[src/rtl/date_seq.sv]
// date_seq: registered calendar date sequencer (day/month/year).
// Steps the date one day per advance pulse. Loads are range-checked, so
// every date that reaches the outputs is a legal date of the chosen calendar.
module date_seq #(
    parameter int CALENDAR    = 0,
    parameter int RESET_DAY   = 1,
    parameter int RESET_MONTH = 1,
    parameter int RESET_YEAR  = 2000
) (
    input  logic        clk,
    input  logic        rst_n,
    input  logic        advance,
    input  logic        load,
    input  logic [5:0]  load_day,
    input  logic [3:0]  load_month,
    input  logic [10:0] load_year,
    output logic [5:0]  dayOfMonth,
    output logic [3:0]  month,
    output logic [10:0] year,
    output logic        stepped,
    output logic        load_err,
    output logic        year_wrap
);

    // Only the two supported calendars may be built.
    if (CALENDAR != 0 && CALENDAR != 1) begin : g_badCalendar
        $error("date_seq: CALENDAR must be 0 (Gregorian) or 1 (Symmetry454)");
    end

    logic [5:0]  day_q,      day_d;
    logic [3:0]  month_q,    month_d;
    logic [10:0] year_q,     year_d;
    logic        stepped_q,  stepped_d;
    logic        loadErr_q,  loadErr_d;
    logic        yearWrap_q, yearWrap_d;

    logic [5:0]  curLen;
    logic [5:0]  loadLen;
    logic        loadLegal;

    // The Symmetry454 product 52*Y+146 peaks at 106590, so it needs 17 bits.
    function automatic logic isLeap(input logic [10:0] y);
        logic [16:0] prod;
        prod = 17'(y) * 17'd52 + 17'd146;
        if (CALENDAR == 1) begin
            return (prod % 17'd293) < 17'd52;
        end
        return ((y[1:0] == 2'b00) && ((y % 11'd100) != 11'd0)) || ((y % 11'd400) == 11'd0);
    endfunction

    // Months outside 1..12 report length 0 so a load with them always fails.
    function automatic logic [5:0] monthLen(input logic [3:0] m, input logic [10:0] y);
        logic leap;
        leap = isLeap(y);
        if (m == 4'd0 || m > 4'd12) begin
            return 6'd0;
        end
        if (CALENDAR == 1) begin
            case (m)
                4'd2, 4'd5, 4'd8, 4'd11: return 6'd35;
                4'd12:                   return leap ? 6'd35 : 6'd28;
                default:                 return 6'd28;
            endcase
        end
        case (m)
            4'd2:                    return leap ? 6'd29 : 6'd28;
            4'd4, 4'd6, 4'd9, 4'd11: return 6'd30;
            default:                 return 6'd31;
        endcase
    endfunction

    assign curLen    = monthLen(month_q, year_q);
    assign loadLen   = monthLen(load_month, load_year);
    assign loadLegal = (load_month >= 4'd1) && (load_month <= 4'd12) &&
                       (load_day >= 6'd1) && (load_day <= loadLen);

    // Next date and pulses; load has priority over advance, even when rejected.
    always_comb begin
        day_d      = day_q;
        month_d    = month_q;
        year_d     = year_q;
        stepped_d  = 1'b0;
        loadErr_d  = 1'b0;
        yearWrap_d = 1'b0;
        if (load) begin
            if (loadLegal) begin
                day_d     = load_day;
                month_d   = load_month;
                year_d    = load_year;
                stepped_d = 1'b1;
            end else begin
                loadErr_d = 1'b1;
            end
        end else if (advance) begin
            stepped_d = 1'b1;
            if (day_q < curLen) begin
                day_d = day_q + 6'd1;
            end else if (month_q < 4'd12) begin
                day_d   = 6'd1;
                month_d = month_q + 4'd1;
            end else if (year_q < 11'd2047) begin
                day_d   = 6'd1;
                month_d = 4'd1;
                year_d  = year_q + 11'd1;
            end else begin
                day_d      = 6'd1;
                month_d    = 4'd1;
                year_d     = 11'd0;
                yearWrap_d = 1'b1;
            end
        end
    end

    // Date and pulse registers; reset drops any pending action immediately.
    always_ff @(posedge clk or negedge rst_n) begin
        if (!rst_n) begin
            day_q      <= 6'(RESET_DAY);
            month_q    <= 4'(RESET_MONTH);
            year_q     <= 11'(RESET_YEAR);
            stepped_q  <= 1'b0;
            loadErr_q  <= 1'b0;
            yearWrap_q <= 1'b0;
        end else begin
            day_q      <= day_d;
            month_q    <= month_d;
            year_q     <= year_d;
            stepped_q  <= stepped_d;
            loadErr_q  <= loadErr_d;
            yearWrap_q <= yearWrap_d;
        end
    end

    assign dayOfMonth = day_q;
    assign month      = month_q;
    assign year       = year_q;
    assign stepped    = stepped_q;
    assign load_err   = loadErr_q;
    assign year_wrap  = yearWrap_q;

endmodule
[config.mk]
export PLATFORM = asap7
export DESIGN_NAME = date_seq
export DESIGN_NICKNAME = d
export VERILOG_FILES = /design/src/rtl/date_seq.sv
export SDC_FILE = /design/constraint.sdc
export NUM_CORES = 1
export LEC_CHECK = 0
export BUFFER_PORTS_ARGS = -buffer_cell BUFx4_ASAP7_75t_R
export CAP_MARGIN = 10
export CORE_MARGIN = 0.75
export CORE_UTILIZATION = 50
export CORNER = TC
export DETAILED_ROUTE_END_ITERATION = 8
export PLACE_DENSITY = 0.81
export SYNTH_ARGS = -nofsm -noshare
export SYNTH_HDL_FRONTEND = slang
export SYNTH_SLANG_ARGS = --single-unit
[constraint.sdc]
# times in ps, capacitances in fF
create_clock -name clk -period 500 [get_ports clk]
set_input_delay 50 -clock clk [delete_from_list [all_inputs] [get_ports clk]]
set_output_delay 50 -clock clk [all_outputs]
set_load 5 [all_outputs]
# --- Word level (Yosys, flattened, before mapping) ---
# Index checks and enable logic that the tools add are counted.
op_classes:
  addsub: 3
  div_mod_pow: 4
  n_lt_le_gt_ge: 9
  n_eq_ne: 13
  mux: 35
  n_reduce_logical: 23
ops:
  columns: ["cell", "n"]
  rows:
  - ["$mux 11", 6]
  - ["$mux 6", 8]
  - ["$logic_not 11->1", 2]
  - ["$mod 11x7->11 const B", 2]
  - ["$mod 11x9->11 const B", 2]
  - ["$reduce_bool 11->1", 2]
  - ["$mux 4", 5]
  - ["$eq 4x3->1 const B", 4]
  - ["$eq 4x4->1 const B", 4]
  - ["$mux 1", 14]
  - ["$add 11x1->11 const B", 1]
  - ["$lt 11x11->1 const B", 1]
  - ["$eq 4x2->1 const B", 2]
  - ["$gt 4x4->1 const B", 2]
  - ["$logic_not 4->1", 2]
  - ["$pmux 2 s2", 2]
  - ["$reduce_or 4->1", 2]
  - ["$add 6x1->6 const B", 1]
  - ["$ge 6x1->1 const B", 1]
  - ["$le 6x6->1", 1]
  - ["$lt 6x6->1", 1]
  - ["$logic_and 1x1->1", 5]
  - ["$add 4x1->4 const B", 1]
  - ["$ge 4x1->1 const B", 1]
  - ["10 further kinds", 15]
word_totals:
  regBits: 24
  inputBits: 25
  output_inout_bits: 24
  word_cells: 93

# --- Depth between registers and ports, before layout ---
# Gate-level depths: netlist of run 1.
depth:
  ltp_word: 11
  depth_mapped: 16
  mapped_depth_nobuf: 13

# --- Worst setup path after synthesis of run 1 ---
# OpenSTA, ideal clock, no wires.
synth_path:
  path_kind: "reg2reg"
  start: "reg year_q[7], in the netlist year[7]"
  end: "reg year_q[6], in the netlist year[6]"
  setup_time_ps: 18.7
  arrival_time_ps: 453.6
  required_time_ps: 481.3
  path_slack_ps: 27.7
  stages_incl_launch_ff: 16
  n_path_buf: 4
  period_less_slack_ps: 472.3
  path_cell_list: "DFFASRHQNx1 BUFx6f AOI211x1 OR4x1 AND3x1 BUFx6f AO221x1 AO211x2 AND5x1 OR4x1 AO31x2 OA211x2 BUFx12f BUFx12f AOI21x1 AO21x2"
synth_via:
  elab_chain_len: 10
  elab_cells_between_ends: 18
  cone_classes: "2 x div; 2 x order compare; 1 x eq/ne; 8 x mux; 5 x reduce/logical"
synth_rtl:
  columns: ["item", "line", "text"]
  rows:
  - ["start: declaration", "32", "logic [10:0] year_q, year_d;"]
  - ["start signal: assignment", "119", "year_q <= 11'(RESET_YEAR);"]
  - ["start signal: assignment", "126", "year_q <= year_d;"]
  - ["$mod 11x7->11", "48", "return ((y[1:0] == 2'b00) && ((y % 11'd100) != 11'd0)) || ((y % 11'd400) == 11'd0);"]
  - ["$reduce_bool 11->1", "48", null]
  - ["$logic_and 1x1->1", "48", null]
  - ["$logic_or 1x1->1", "48", null]
  - ["$mux 1", "66", "4'd2: return leap ? 6'd29 : 6'd28;"]
  - ["$pmux 2 s2", "65", "case (m)"]
  - ["$mux 6", "58", "if (CALENDAR == 1) begin"]
  - ["$lt 6x6->1", "96", "if (day_q < curLen) begin"]
  - ["$ne 2x2->1 (no source line)", null, null]
  - ["$reduce_and 4->1 (no source line)", null, null]
# Several ways; a longest one is shown, not always the timed one. The select of a mux whose other input is x is not followed.
# A chain may end at the register's enable or synchronous reset.

# --- Final worst setup path of run 1 ---
layout_path:
  start: "reg year_q[6], in the netlist year[6]"
  end: "reg year_q[10], in the netlist year[10]"
# The elaborated chain is that of the path after synthesis.

==> out/results.ini, run 1 <==
[status]
status = finished, final reports clean

[timing]
max_freq_mhz = 2051
period_share_pct = 97.52
setup_violations = 0
fin_worst_skew_ps = 6.580
layout_min_cycle_time_ps = 487.6
hold_viol_final = 0
drv_slew = 0
setup_tns_ps = 0
slew_headroom_pct = 70.39
worst_slew_pin_slew_ps = 94.76

[die]
dieHeight_um = 10.93
core_um2 = 86.26
initial_core_util_pct = 51.52
die_area_um2 = 119.4
io-pin-count = 49
die_w_um = 10.93
fp-row-count = 34

[global_routing]
grt.total_usage_pct = 9.475
grt_max_degree = 35
grt_first_pass_wirelength_mm = 1.561
gr-total-overflow = 0
first_global_vias = 3558

[cells_and_area]
nNetsFinal = 485
final_cell_mix = BUFx4, INVx1, AO21x1
drive_gt1_share_pct = 32.46
area_growth_pct = 17.88
diodes = 0
layout_commonest_cell = BUFx4
final_cells = 527
final_area_um2 = 52.39
final_util_pct = 60.73

[drt]
wl_per_cell_um = 1.780
num_vias = 3893
route.detailed.drc = 0
first_pass_iters = 4
via_per_inst = 7.387
drtIter0Drc = 75
routed_wl_um = 938
antenna_left = 0

[yosys]
netlist-cell-type-count = 44
yosysSeqAreaShare_pct = 20.47
synthArstFlopShare_pct = 100.0
yosysWarnings = 1
postSynthCellCount = 385
netlist_area_um2 = 44.44
ys_top_cells_by_area = DFFASRHQNx1, AO21x1, AOI21x1, OAI21x1, NAND2x1
synth_top_area_share_pct = 20.47
syn_avg_cell_area_um2 = 0.1154
synth_seq_cells = 24
synth_top_flop_cell = DFFASRHQNx1
yosys.area.top_type = DFFASRHQNx1

[critical_path]
path_class = reg2reg
critPathMaxStageDelay_ps = 84
critPathCaptureType = flip-flop
arrival_ps = 525
crit_slowest_cell = DFFASRHQNx1
critPathMaxFanout = 6
path_cells = BUFx3, AOI211x1, OR4x1, AND3x1, AO221x1, AO211x2, AND5x1, OR4x1, AO31x2, OA211x2, BUFx3, NAND3x1, AO32x1
rr_worst_depth = 13
required_ps = 537
rrSetupSlack_ps = 12
r2r_start = year[6]$_DFFE_PN1P_
startpoint_type = flip-flop
timing.rr.end = year[10]$_DFFE_PN1P_

[power_and_ir_drop]
vdd_drop_max_mv = 4.307
p_leak_uw = 0.03884
p_per_area_nw_per_um2 = 11980

[placed_design]
dpl.hpwl_um = 739.5
placed_cell_area_um2 = 51.21
placed_cells = 513
portBuffers = 48
place_congestion = 0.5589

[hold_path]
hold_class = in2async

[clock_tree]
path_clk_slew_ps = 46
cts_sinks = 24
h-tree-depth = 1
cts-root-buf = BUFx2
insertion_delay_ps = 52
cts_max_path_buffers = 2
cts_tree = done
cts_made_buffers = 3

[run]
maxCapViolations = 0

registers in the layout (all words and copies together) (netlist names):
name / cells
year_wrap: 1
year: 11
stepped: 1
load_err: 1
dayOfMonth: 6
month: 4
synthesized netlist by cell type, types with 7 or more instances:
master / number
OA211x2: 8
AOI21x1: 21
OR3x1: 18
DFFASRHQNx1: 24
OA21x2: 16
OR2x2: 8
AND2x2: 13
AO32x1: 13
OAI21x1: 19
BUFx3: 9
AND3x1: 20
NOR2x1: 19
BUFx2: 15
AO21x1: 43
INVx1: 45
NAND2x1: 24
AND4x1: 9
OR4x1: 7
kinds of logic after synthesis:
| family | Yosys count | synth area share, % |
|---|---|---|
| simple gates | 129 | 27.26 |
| other cells | 1 | 0.09843 |
| buf+inv | 76 | 11.06 |
| xor+xnor | 2 | 0.7218 |
| flops | 24 | 20.47 |
| compound gates | 153 | 40.39 |
timing repair:
item                                    4_1_cts  5_1_grt
pin swaps                                     0        2
endpoints found under the setup margin        3       11
setup buffers                                 4        5
hold buffers                                  1        0
endpoints found under the hold margin         3        0
gates resized for setup                       0        2
routing by layer:
layer | wire length [µm] | vias up | GRT usage [%]
M1 | - | 1510 | -
M2 | 336 | 2106 | 22.12
M3 | 495 | 246 | 20.30
M4 | 81 | 31 | 0.6651
M5 | 25 | 0 | 2.422
M6 | 0 | 0 | 0
M7 | 0 | - | 0
power by group:
| part | internal [µW] | switching (µW) |
|---|---|---|
| logic | 218 | 262 |
| registers | 83.7 | 38.3 |
| clock network | 7.11 | 18.3 |
per-stage QoR:
| step | hold slack, ps | power, µW | worst slack [ps] |
|---|---|---|---|
| finish | 15.15 | 627.7 | 12.39 |
| global route | 14.28 | 651.4 | -0.02176 |
| CTS | 15.16 | 616.4 | 0.2643 |
| detailed placement | 64.44 | 585.7 | 2.573 |
| global placement | 63.97 | 579.5 | 5.796 |
| floorplan | 23.33 | 508.6 | 27.66 |
area by class of cell:
cell class                      instances  area (µm²)
Clock inverter                          1     0.07290
Tap cell                               68       1.983
Multi-Input combinational cell        284       30.41
Clock buffer                            3      0.2187
Sequential cell                        24       9.098
Fill cell                             488       33.87
Timing Repair Buffer                   76       7.450
Tie cell                               24       1.050
Inverter                               47       2.100
worst max-delay path by stage:
| stage | startpoint | end | slack, ps | depth (start not counted) |
|---|---|---|---|---|
| 3_3_place_gp | year[6]$_DFFE_PN1P_ | year[1]$_DFFE_PN0P_ | 6 | 13 |
| 6_report | year[6]$_DFFE_PN1P_ | year[10]$_DFFE_PN1P_ | 12 | 13 |
| 4_1_cts | year[5]$_DFFE_PN0P_ | year[1]$_DFFE_PN0P_ | 0.3 | 12 |
| 3_5_place_dp | year[6]$_DFFE_PN1P_ | year[1]$_DFFE_PN0P_ | 3 | 13 |
| 2_1_floorplan | year[7]$_DFFE_PN1P_ | year[6]$_DFFE_PN1P_ | 28 | 15 |
| 5_1_grt | year[6]$_DFFE_PN1P_ | year[10]$_DFFE_PN1P_ | -0.02 | 13 |
worst max-delay path, delay by kind of cell, from the launching register on:
family                 cells  cell delay (ps)
buffers and inverters      2               59
DFF                        1               84
AOI/OAI and AO/OA          6              180
and+or+nand+nor            5              149
Note: power is estimated with default switching activity, not from simulation.
==> run 2, diff against run 1 <==
--- a/config.mk
+++ b/config.mk
@@ -8,10 +8,10 @@
 export BUFFER_PORTS_ARGS = -buffer_cell BUFx4_ASAP7_75t_R
 export CAP_MARGIN = 10
 export CORE_MARGIN = 0.75
-export CORE_UTILIZATION = 50
+export CORE_UTILIZATION = 27
 export CORNER = TC
 export DETAILED_ROUTE_END_ITERATION = 8
-export PLACE_DENSITY = 0.81
+export PLACE_DENSITY = 0.54
 export SYNTH_ARGS = -nofsm -noshare
 export SYNTH_HDL_FRONTEND = slang
 export SYNTH_SLANG_ARGS = --single-unit
==> out/results.ini, run 2 (synthesis results as in run 1) <==
[status]
status = finished, final reports clean

[cells_and_area]
diodes = 0  ; unchanged
final_cell_mix = BUFx4, INVx1, AO21x1
largest_reg_flops = 11  ; unchanged
multiInputGateArea_um2 = 30.38  ; about the same
area_growth_pct = 20.31
register_area_um2 = 9.098  ; unchanged
layout_commonest_cell = BUFx4
drive_gt1_share_pct = 32.17  ; -0.29 points
fillerInstances = 819  ; +68%
nNetsFinal = 486  ; +0.21%
final_cells = 554  ; +5.1%

[critical_path]
required_ps = 542  ; +5 ps
startpoint_type = flip-flop
critPathMaxStageDelay_ps = 63  ; -21 ps
path_cells = BUFx6f, AND2x2, OR4x1, OA21x2, AO221x1, AO211x2, AND5x1, OR4x1, AO31x2, OA211x2, BUFx3, AOI21x1, AO21x2
path_class = reg2reg
startpoint = year[7]$_DFFE_PN1P_
arrival_ps = 524  ; about the same
critPathMaxFanout = 10  ; +4
critPathCaptureType = flip-flop
cp_common_cell = OR4x1
r2r_start = year[7]$_DFFE_PN1P_
crit_slowest_cell = DFFASRHQNx1

[die]
dieHeight_um = 14.33  ; +31%
fp-row-count = 47  ; +38%
io-pin-count = 49  ; unchanged
die_area_um2 = 205.3  ; +72%
core_um2 = 162.4  ; +88%
die_w_um = 14.33  ; +31%
initial_core_util_pct = 27.36  ; -24 points

[global_routing]
first_global_vias = 3626  ; +1.9%
grt_max_degree = 35  ; unchanged
grt.total_usage_pct = 6.223  ; -3.3 points
gr-total-overflow = 0  ; unchanged
grt_first_pass_wirelength_mm = 1.700  ; +8.9%

[timing]
period_share_pct = 96.35  ; -1.2 points
holdWs_ps = 13.37  ; -1.777 ps
hold_viol_final = 0  ; unchanged
fin_worst_skew_ps = 3.661  ; -2.919 ps
drv_slew = 0  ; unchanged
layout_min_cycle_time_ps = 481.8  ; -5.846 ps
max_freq_mhz = 2076  ; +1.2%
worst_slew_pin_slew_ps = 82.07  ; -12.69 ps
rsz0062_at_grt = false
slew_headroom_pct = 74.35  ; +4.0 points
setup_violations = 0  ; unchanged

[clock_tree]
cts_sinks = 24  ; unchanged
cts_max_path_buffers = 2  ; unchanged
cts_made_buffers = 3  ; unchanged
cts_tree = done
path_clk_slew_ps = 28  ; -17 ps
h-tree-depth = 1  ; unchanged
cts_resized = 0  ; unchanged
insertion_delay_ps = 56  ; +4 ps
cts-root-buf = BUFx4

[drt]
routed_wl_mm = 1.058  ; +13%
num_vias = 3843  ; -1.3%
antenna_left = 0  ; unchanged
wl_per_cell_um = 1.910  ; +7.3%
drtIter0Drc = 78  ; +4.0%
first_pass_iters = 3  ; -1
route.detailed.drc = 0  ; unchanged
via_per_inst = 6.937  ; -6.1%

[power_and_ir_drop]
p_seq_share_pct = 18.4  ; -1.0 points
comb_power_share_pct = 76.7  ; +0.2 points
switchingPower_uw = 320.3  ; +0.54%
clock_power_share_pct = 4.9  ; +0.9 points
p_int_uw = 318.1  ; +2.9%
p_leak_uw = 0.03942  ; +1.5%
p_per_area_nw_per_um2 = 11940  ; -0.33%
vdd_drop_max_mv = 2.143  ; -50%
p_sw_share_pct = 50.17  ; -0.59 points

[hold_path]
hold_class = in2async

[placed_design]
portBuffers = 48  ; unchanged
place_congestion = 0.5824  ; +4.2%
dpl.hpwl_um = 836.8  ; +13%
placed_cells = 538  ; +4.9%

[run]
maxCapViolations = 0  ; unchanged

==> run 2: path summary, 6_finish.rpt <==
kind	to	slack, ps	cells after the start
max	year[9]$_DFFE_PN1P_	18	13
max reg2reg	year[9]$_DFFE_PN1P_	18	13
min	stepped$_DFF_PN0_	13	2
max in group asynchronous	year[8]$_DFFE_PN1P_	435	2
min in group clk	year[0]$_DFFE_PN0P_	25	3
min reg2reg	dayOfMonth[5]$_DFFE_PN0P_	66	1
==> run 2: power groups by stage <==
stage	Combinational [µW]	Clock (µW)	Sequential, µW
final	490	31.2	117
after global routing	512	33.5	119
after CTS	475	31.8	119
after detailed placement	462	0	125
after global placement	459	0	124
after floorplan	401	0	108
==> run 2: cell type report <==
class	count	area share (%)
Clock buffer	3	0.5727
Clock inverter	1	0.1364
Inverter	47	3.927
Multi-Input combinational cell	284	56.83
Sequential cell	24	17.02
Tap cell	94	5.127
Tie cell	24	1.963
Timing Repair Buffer	77	14.43
==> run 2: through the flow <==
step / cell area, µm² / utilization, % / power [µW] / setup TNS, ps / setup slack, ps
detailed placement: 51.93 / 31.98 / 587.0 / -24.84 / -3.934
global route: 53.46 / 32.92 / 665.4 / 0 / 3.444
finish: 53.46 / 32.92 / 638.5 / 0 / 18.23
floorplan: 45.45 / - / 508.6 / 0 / 27.66
CTS: 52.79 / 32.51 / 626.0 / 0 / 2.856
global placement: 51.93 / 31.98 / 583.8 / -6.120 / -1.730
==> run 2: repair_timing <==
item / CTS / global route
endpoints found under the hold margin: 5 / 0
setup buffers: 4 / 7
setup endpoints to repair: 8 / 14
pin swaps: 0 / 2
hold buffers: 1 / 0
==> run 2: metal layers <==
layer / GRT usage [%] / vias up / wire length (µm)
M6: 0 / 0 / 0
M4: 0.9555 / 38 / 64
M7: 0 / - / 0
M1: - / 1512 / -
M3: 13.67 / 189 / 556
M2: 13.59 / 2104 / 406
M5: 1.678 / 0 / 30
==> run 2: worst max-delay path, delay by kind of cell (launching register included) <==
family,cells,cell delay [ps]
DFF,1,63
AOI/OAI and AO/OA,7,209
buffers and inverters,2,61
and+or+nand+nor,4,130
==> run 3, diff against run 2 <==
--- a/config.mk
+++ b/config.mk
@@ -7,11 +7,13 @@
 export LEC_CHECK = 0
 export BUFFER_PORTS_ARGS = -buffer_cell BUFx4_ASAP7_75t_R
 export CAP_MARGIN = 10
+export CORE_ASPECT_RATIO = 1.1
 export CORE_MARGIN = 0.75
 export CORE_UTILIZATION = 27
 export CORNER = TC
 export DETAILED_ROUTE_END_ITERATION = 8
-export PLACE_DENSITY = 0.54
+export PLACE_DENSITY = 0.44
+export SLEW_MARGIN = 20
 export SYNTH_ARGS = -nofsm -noshare
 export SYNTH_HDL_FRONTEND = slang
 export SYNTH_SLANG_ARGS = --single-unit
==> out/results.ini, run 3 (synthesis results as in run 1) <==
[drt]
route.detailed.drc = 0  ; unchanged
num_vias = 3875  ; +0.83%
wl_per_cell_um = 1.948  ; +2.0%
first_pass_iters = 2  ; -1
antenna_left = 0  ; unchanged
drtIter0Drc = 57  ; -27%
routed_wl_mm = 1.093  ; +3.3%
via_per_inst = 6.907  ; -0.43%

[cells_and_area]
largest_reg_flops = 11  ; unchanged
diodes = 0  ; unchanged
final_cell_mix = BUFx4, INVx1, AO21x1
final_util_pct = 33.44  ; +0.52 points
nNetsFinal = 489  ; +0.62%
fillerInstances = 823  ; +0.49%
final_cells = 561  ; +1.3%
drive_gt1_share_pct = 33.05  ; +0.87 points
layout_commonest_cell = BUFx4
area_growth_pct = 21.49

[critical_path]
critPathCaptureType = flip-flop
timing.rr.end = month[2]$_DFFE_PN0P_
path_class = reg2reg
rrSetupSlack_ps = 20  ; +2 ps
required_ps = 541  ; -2 ps
r2r_start = year[7]$_DFFE_PN1P_
arrival_ps = 521  ; -4 ps
startpoint_type = flip-flop
rr_worst_depth = 13  ; unchanged
critPathMaxFanout = 7  ; -3

[power_and_ir_drop]
p_sw_share_pct = 49.90  ; -0.27 points
p_per_area_nw_per_um2 = 11970  ; +0.22%
switchingPower_uw = 322.5  ; +0.66%
comb_power_share_pct = 76.9  ; +0.2 points
p_leak_uw = 0.04007  ; +1.7%
p_int_uw = 323.7  ; +1.8%
vdd_drop_max_mv = 1.862  ; -13%
clock_power_share_pct = 4.9  ; about the same
total_power_uw = 646.2  ; +1.2%
p_seq_share_pct = 18.2  ; -0.2 points

[die]
dieHeight_um = 14.96  ; +4.4%
io-pin-count = 49  ; unchanged
initial_core_util_pct = 27.52  ; +0.16 points
die_area_um2 = 205.4  ; about the same
die_w_um = 13.73  ; -4.2%
core_um2 = 161.5  ; -0.58%
fp-row-count = 49  ; +4.3%

[status]
status = finished, final reports clean

[placed_design]
place_ws_ps = -1.334  ; +2.600 ps
portBuffers = 48  ; unchanged
place_congestion = 0.5423  ; -6.9%
placed_cells = 546  ; +1.5%
dpl.hpwl_um = 858  ; +2.5%

[timing]
period_share_pct = 95.96  ; -0.39 points
hold_viol_final = 0  ; unchanged
finalWorstSetupSlack_ps = 20.18  ; +1.944 ps
drv_slew = 0  ; unchanged
layout_min_cycle_time_ps = 479.8  ; -1.944 ps
max_freq_mhz = 2084  ; +0.41%
holdWs_ps = 14.07  ; +0.6998 ps
slew_headroom_pct = 75.56  ; +1.2 points
setup_violations = 0  ; unchanged
worst_slew_pin_slew_ps = 78.20  ; -3.873 ps
rsz0062_at_grt = false
fin_worst_skew_ps = 4.459  ; +0.7985 ps

[clock_tree]
cts_sinks = 24  ; unchanged
insertion_delay_ps = 56  ; about the same
cts_tree = done
cts-root-buf = BUFx4
path_clk_slew_ps = 30  ; +2 ps
cts_made_buffers = 3  ; unchanged
h-tree-depth = 1  ; unchanged
cts_max_path_buffers = 2  ; unchanged

[global_routing]
grt_max_degree = 35  ; unchanged
first_global_vias = 3537  ; -2.5%
gr-total-overflow = 0  ; unchanged
grt_first_pass_wirelength_mm = 1.720  ; +1.2%
grt.total_usage_pct = 6.401  ; +0.18 points

[hold_path]
hold_class = in2async

[run]
maxCapViolations = 0  ; unchanged

==> run 3: cell types whose count changed in the layout (fill, tap and decap cells not counted) <==
cell and change:
BUFx6f +2, AO221x2 +1, AND3x2 +1, AND3x1 -1, AO221x1 -1, BUFx3 +1
==> run 3: final cells by class <==
| class | instances | area [µm²] | share of cell area [%] |
|---|---|---|---|
| tap | 98 | 2.858 | 5.293 |
| clock buffer | 3 | 0.3062 | 0.5671 |
| sequential | 24 | 9.098 | 16.85 |
| multi-input combinational | 284 | 30.41 | 56.33 |
| clock inverter | 1 | 0.07290 | 0.1350 |
| inverter | 47 | 2.100 | 3.889 |
| tie | 24 | 1.050 | 1.944 |
| timing repair buffer | 80 | 8.092 | 14.99 |
==> run 3: critical path: stages (launching register included) <==
cell and delay, ps:
DFFASRHQNx1 83, BUFx3 33, AND3x1 23, AOI21x1 13, AO21x1 33, AOI221x1 32, AO221x2 49, AO21x1 23
AO221x1 34, AO31x2 25, OA211x2 44, BUFx3 33, OAI21x1 10, AO32x1 28
==> run 3: repair_timing <==
action	4_1_cts	5_1_grt
setup buffers	1	9
pin swaps	0	1
endpoints found under the setup margin	6	12
gates resized for setup	0	2
hold endpoints to repair	5	0
hold buffers	1	0
==> run 3: how the worst max path moves through the flow <==
stage / start / to / slack [ps]
4_1_cts: year[10]$_DFFE_PN1P_ / month[2]$_DFFE_PN0P_ / 3
2_1_floorplan: year[7]$_DFFE_PN1P_ / year[6]$_DFFE_PN1P_ / 28
3_5_place_dp: year[6]$_DFFE_PN1P_ / month[2]$_DFFE_PN0P_ / -1
5_1_grt: year[7]$_DFFE_PN1P_ / month[2]$_DFFE_PN0P_ / 5
6_report: year[7]$_DFFE_PN1P_ / month[2]$_DFFE_PN0P_ / 20
3_3_place_gp: year[6]$_DFFE_PN1P_ / month[2]$_DFFE_PN0P_ / 0.1
==> run 3: power by group through the flow <==
stage          Combinational, µW  Clock (µW)  Sequential, µW
2_1_floorplan                401           0             108
3_3_place_gp                 465           0             128
3_5_place_dp                 465           0             128
4_1_cts                      472        32.5             124
5_1_grt                      520        33.9             120
6_report                     497        31.6             117
==> run 3: per-stage QoR <==
stage | TNS, ps | area [µm²]
floorplan | 0 | 45.45
global placement | 0 | 52.34
detailed placement | -1.334 | 52.34
CTS | 0 | 52.94
finish | 0 | 53.99
global route | 0 | 53.99
==> run 3: metal layers <==
layer | routed length, µm | track usage [%] | vias to the layer above | share of wire [%]
M7 | 0 | 0 | - | 0
M6 | 0 | 0 | 0 | 0
M5 | 26 | 1.672 | 0 | 2.4
M4 | 42 | 0.5731 | 34 | 3.8
M3 | 565 | 13.34 | 161 | 52
M2 | 459 | 15.27 | 2162 | 42
M1 | - | - | 1518 | -
